===== src/rtl/exception_source_arbiter.sv =====
// Exception/interrupt front end: synchronises raw sources, latches rising edges as sticky
// pending requests, masks them and grants by fixed priority with nested in-service tracking.
module exception_source_arbiter #(
  parameter int unsigned NSRC       = 3,
  parameter logic [31:0] VEC_BASE   = 32'h0000_0800,
  parameter logic [31:0] VEC_STRIDE = 32'h0000_0020,
  parameter int unsigned CNT_W      = 11
) (
  input  logic             clk,
  input  logic             reset,
  input  logic [NSRC-1:0]  src_in,
  input  logic             mask_we,
  input  logic [NSRC-1:0]  mask_wdata,
  input  logic             int_ack,
  input  logic             eret,
  output logic             int_req,
  output logic [1:0]       int_id,
  output logic [31:0]      int_vec,
  output logic [NSRC-1:0]  pending,
  output logic [NSRC-1:0]  in_service,
  output logic [CNT_W-1:0] cnt_exc
);

  logic [NSRC-1:0]  sync1_q, sync2_q, edge_q;
  logic [NSRC-1:0]  pending_q, in_service_q, mask_q;
  logic [CNT_W-1:0] cnt_q;

  logic [NSRC-1:0]  rise, eligible, ack_bit, eret_bit;
  logic             ack_ok, svc_found;
  int unsigned      cur;

  assign rise     = sync2_q & ~edge_q;
  assign eligible = pending_q & mask_q;

  always_comb begin
    cur       = NSRC;
    svc_found = 1'b0;
    for (int unsigned i = 0; i < NSRC; i++) begin
      if (in_service_q[i] && !svc_found) begin
        cur       = i;
        svc_found = 1'b1;
      end
    end
    // Only sources strictly above the innermost active handler may request.
    int_req = 1'b0;
    int_id  = '0;
    for (int unsigned i = 0; i < NSRC; i++) begin
      if (eligible[i] && (i < cur) && !int_req) begin
        int_req = 1'b1;
        int_id  = 2'(i);
      end
    end
  end

  assign int_vec  = VEC_BASE + (32'(int_id) * VEC_STRIDE);
  assign ack_ok   = int_ack && int_req;
  assign ack_bit  = ack_ok ? (NSRC'(1) << int_id) : '0;
  assign eret_bit = eret ? (in_service_q & (~in_service_q + NSRC'(1))) : '0;

  always_ff @(posedge clk or negedge reset) begin
    if (!reset) begin
      sync1_q      <= '0;
      sync2_q      <= '0;
      edge_q       <= '0;
      pending_q    <= '0;
      in_service_q <= '0;
      mask_q       <= '1;
      cnt_q        <= '0;
    end else begin
      sync1_q      <= src_in;
      sync2_q      <= sync1_q;
      edge_q       <= sync2_q;
      pending_q    <= (pending_q & ~ack_bit) | rise;
      in_service_q <= (in_service_q & ~eret_bit) | ack_bit;
      if (mask_we)
        mask_q <= mask_wdata;
      if (ack_ok && (cnt_q != '1))
        cnt_q <= cnt_q + CNT_W'(1);
    end
  end

  assign pending    = pending_q;
  assign in_service = in_service_q;
  assign cnt_exc    = cnt_q;

endmodule


===== config.mk =====
export PLATFORM = ihp-sg13g2
export DESIGN_NAME = exception_source_arbiter
export DESIGN_NICKNAME = d
export VERILOG_FILES = /design/src/rtl/exception_source_arbiter.sv
export SDC_FILE = /design/constraint.sdc
export NUM_CORES = 1
export LEC_CHECK = 0
export BUFFER_PORTS_ARGS = -buffer_cell sg13g2_buf_1
export CORE_MARGIN = 35
export CORE_UTILIZATION = 52
export CTS_CLUSTER_SIZE = 4
export DETAILED_ROUTE_END_ITERATION = 8
export GPL_TIMING_DRIVEN = 0
export PLACE_DENSITY_LB_ADDON = 0.15
export SLEW_MARGIN = 15
export SYNTH_ARGS = -nofsm -noshare
export SYNTH_HDL_FRONTEND = slang
export SYNTH_SLANG_ARGS = --single-unit

===== constraint.sdc =====
create_clock -name clk -period 1.87 [get_ports clk]
set_clock_uncertainty 0.2 [all_clocks]
set_input_delay 0.2805 -clock clk [delete_from_list [all_inputs] [get_ports clk]]
set_output_delay 0.2805 -clock clk [all_outputs]
set_load 0.02 [all_outputs]

; After elaboration in Yosys (flattened, before gate mapping)
; Cells that the tools add are included.
[totals]
register_bits = 29
latchBits = 0
ramBits = 0
mem_bits_ro = 0
in_bits = 11
out_inout_bits = 52
word_cells = 51
n_memories = 0
[classes]
add_sub_neg = 3
multipliers = 0
div = 0
n_lt_le_gt_ge = 3
eq_ne = 1
shift = 1
muxes = 12
n_bitwise = 11
reduce_logical = 13
[ops]
columns = operator, n
row1 = 1-bit by 32-bit < comparator with 1-bit output (first input constant), 2
row2 = 2-bit by 32-bit < comparator with 1-bit output (first input constant), 1
row3 = 32-bit two-way mux, 1
row4 = 3-bit AND, 5
row5 = 12-bit by 7-bit adder with 13-bit output (first input constant), 1
row6 = 3-bit inverter, 4
row7 = 11-bit by 1-bit adder with 11-bit output (second input constant), 1
row8 = 11-bit inequality test (second input constant), 1
row9 = 1-bit logical AND, 9
row10 = 1-bit two-way mux, 6
row11 = 2-bit two-way mux, 3
row12 = 3-bit two-way mux, 2
row13 = 3-bit OR, 2
row14 = 1-bit zero test, 4
row15 = 3-bit by 1-bit adder with 3-bit output (second input constant), 1
row16 = 1-bit by 2-bit left shift with 3-bit output (first input constant), 1

; Logic depth before layout (Yosys ltp)
[depth]
ltp_word = 21
ltp_mapped = 5
mapped_depth_nobuf = 5

; Worst setup path before layout
; Ideal clock, no wire load.
[synth_path]
path_type = register to output
from = register pending_q[2] (netlist: pending[2])
to = output port int_vec[6]
arrival_time_ns = 1.015
required_time_ns = 1.390
setup_slack_ns = 0.374
stages_incl_launch_ff = 5
n_path_buf = 1
cell_sequence = dfrbpq_1 nor2b_1 nand2_1 nor4_1 buf_1
[synth_between]
elab_chain_len = 5
[synth_rtl]
columns = item, line
row1 = "start, declared", 25  ; logic [NSRC-1:0] pending_q, in_service_q, mask_q;
row2 = "start signal, assigned", 73  ; pending_q <= (pending_q & ~ack_bit) | rise;
row3 = 3-bit AND, 33  ; assign eligible = pending_q & mask_q;
row4 = 1-bit logical AND (2 in a row), 48  ; if (eligible[i] && (i < cur) && !int_req) begin
row5 = 2-bit two-way mux, 48
row6 = net int_id[1], 17  ; output logic [1:0] int_id,
row7 = 12-bit by 7-bit adder with 13-bit output, 55  ; assign int_vec = VEC_BASE + (32'(int_id) * VEC_STRIDE);
row8 = "end, declared", 18  ; output logic [31:0] int_vec,
; The timed path passes the listed nets, and every way through them passes these cells.

; Final worst setup path
[layout_path]
from = register pending_q[2] (netlist: pending[2])
to = output port int_vec[6]
[layout_between]
elab_chain_len = 5
[layout_rtl]
columns = item, line
row1 = 3-bit AND, 33
row2 = 1-bit logical AND (2 in a row), 48
row3 = 2-bit two-way mux, 48
row4 = 12-bit by 7-bit adder with 13-bit output, 55
; Every way passes these cells.

==> results.yml <==
outcome:
  outcome: "finished, violations left"
  violations: "hold timing"
sta:
  setup_viol: 0
  tns_ns: 0
  fanout_violations: 0
  fin_crit_sh_pct: 83.3
  layout_min_cycle_time_ns: 1.56
  rsz0062_at_grt: "no"
  fmax_ghz: 0.642
  worst_slew_pin_slew_ns: 0.269
  slew_headroom_pct: 89.3
  hold_viol_final: 2
  finalMaxSlewViolations: 0
  hold_slack_ns: -0.00233
floorplan:
  die_y_um: 138
  die_area_mm2: 0.0191
  rows: 17
  initial_core_util_pct: 55.4
  taps: 0
  core_area_mm2: 0.00435
  die_x_um: 138
  io_pins: 63
power_and_ir_drop:
  power_w: 0.00157
  power.leakage_nw: 94.3
  p_per_area_mw_per_mm2: 507
  vdd_drop_max_uv: 4490
logic_synthesis:
  synth_most_common_cell: "buf_1"
  syn_area_mm2: 0.00241
  synth_area_leaders: "dfrbpq_1, buf_1, nand2_1, a21oi_1, xnor2_1"
  ys.flop_type: "dfrbpq_1"
  synth_cell_types: 27
  synth_top_area_share_pct: 58.9
  synth-seq-area-share_pct: 58.9
  ys.warnings.count: 1
  ys_ff_latch: 29
  yosysTopAreaCell: "dfrbpq_1"
  syn_avg_cell_area_um2: 17.3
  synth_cells: 139
  synthTopCellsByCount: "buf_1, dfrbpq_1, nand2_1"
critical_path:
  path_max_fanout: 3
  crit_required_ns: 1.39
  timing.rr.start: "cnt_exc[0]"
  arrival_ns: 1.08
  path_class: "reg -> out"
  start_kind: "flip-flop"
  crit_path_start: "pending[2]"
  end_kind: "output pin"
worst_hold_path:
  min_from: "sync1_q[1]"
  hold_path.class: "reg -> reg"
clock_tree:
  insertion_delay_ns: 0.22
  cts.sinks: 29
  clockRootBuffer: "buf_2"
  cts.reportedPaths.clkPinSlew_ns: 0.04
  cts_tree: "done"
  htree_levels: 3
  numCtsBuffers: 9
  ctsLongestPathBuffers: 2
global_routing:
  grt_overflow_total: 0
  grt_max_degree: 9
  grt_antenna_before_repair: 0
  grt_usage_pct: 4.02
  grt_pass1_vias: 1087
  grt_pass1_wl_um: 8200
placed_design:
  port_buffers: 32
  hpwl_um: 4850
  place_congestion: 0.556
cells_and_area:
  area_delta_synth_final_pct: 28.4
  drive_above_1_share_pct: 5.38
  diodes: 0
  fin_nets: 233
detailed_routing:
  dr.first_iter.drc_count: 57
  drcViolationCount: 0
  ant_nets: 0
  routedWlPerCell_um: 25.1
  dr.pass1.iters: 4
  wirelength_um: 5610
  viasPerCell: 4.71
  vias: 1050
flow_run:
  maxCapViolations: 0
## metal layers
| layer | share of wire [%] | wire length (um) | global-route usage (%) |
|---|---|---|---|
| Metal5 | 0 | 0 | 0 |
| Metal4 | 0.77 | 43 | 0 |
| Metal2 | 54 | 3040 | 9.78 |
| Metal3 | 45 | 2530 | 6.61 |
## worst max-delay path, stage by stage, from the launching register on
cell,delay [ns]
dfrbpq_1,0.19
nor2b_1,0.14
nand2_1,0.09
nor4_1,0.20
buf_1,0.12
buf_1,0.12
## final timing paths
kind | end | slack, ns | cells after the start
worst min-delay path | sync2_q[1] | -0.002 | 0
min in group asynchronous | cnt_exc[5] | 0.26 | 2
worst max-delay path | int_vec[6] | 0.31 | 5
max in group asynchronous | edge_q[0] | 0.68 | 4
worst max register to register | cnt_exc[9] | 0.45 | 4
worst min register to register | sync2_q[1] | -0.002 | 0
## registers in the layout, indices dropped and copies added, names as in the netlist
| register | count |
|---|---|
| cnt_exc | 11 |
| pending | 3 |
| sync2_q | 3 |
| mask_q | 3 |
| sync1_q | 3 |
| edge_q | 3 |
| in_service | 3 |
## cell families (layout without fill, tap and decap cells)
group                  count (synthesis)  in the layout  share of synthesized area (%)
other                                  2             30                          0.602
XOR/XNOR                               5              5                           3.01
multiplexers                           3              3                           2.26
AND/OR/NAND/NOR                       43             43                           16.3
buffers and inverters                 39             95                           11.2
flip-flops                            29             29                           58.9
AO/OA/AOI/OAI                         18             18                           7.67
## metrics by stage
step / setup WS [ns] / instances / area [um^2] / util (%)
after detailed placement: 0.341 / 204 / 2880 / 66.3
after global placement: 0.463 / 199 / 2850 / 65.5
after CTS: 0.312 / 223 / 3100 / 71.2
final: 0.312 / 223 / 3100 / 71.2
after global routing: 0.197 / 223 / 3100 / 71.2
after floorplan: 0.374 / 167 / 2610 / -
## repair_timing
action | CTS | global route
endpoints found under the hold margin | 7 | 0
resized for setup | 0 | 0
hold buffers | 7 | 0
setup buffers | 0 | 0
## where the power goes
part | internal [W] | switching, W | total, W
combinational | 0.000120 | 0.000201 | 0.000321
sequential | 0.000953 | 0.0000650 | 0.00102
clock | 0.0000989 | 0.000131 | 0.000230
## cells in the final DEF, fill, tap and decap left out
cell type | Yosys | routed
buf_1 | 32 | 69
tielo | 1 | 29
dfrbpq_1 | 29 | 29
nand2_1 | 11 | 11
inv_1 | 7 | 10
buf_2 | 0 | 9
a21oi_1 | 7 | 7
dlygate4sd3_1 | 0 | 7
o21ai_1 | 5 | 5
nor2_1 | 5 | 5
nand3_1 | 5 | 5
nor2b_1 | 4 | 4
a21o_1 | 4 | 4
nand4_1 | 4 | 4
xnor2_1 | 4 | 4
nand2b_1 | 3 | 3
mux2_1 | 3 | 3
nor4_1 | 2 | 2
and3_1 | 2 | 2
and2_1 | 2 | 2
or2_1 | 1 | 1
nor3_1 | 1 | 1
nand2b_2 | 1 | 1
a22oi_1 | 1 | 1
and4_2 | 1 | 1
a221oi_1 | 1 | 1
nor2_2 | 1 | 1
xor2_1 | 1 | 1
tiehi | 1 | 1
## area by class of cell
type,instances,area (um^2)
flip-flops and latches,29,1420
fillers,210,1250
multi-input cells,69,706
repair buffers,44,383
plain buffers,32,232
tie cells,30,218
clock buffers,9,81.6
inverters,7,38.1
clock inverters,3,16.3
(Power assumes the default switching activity.)
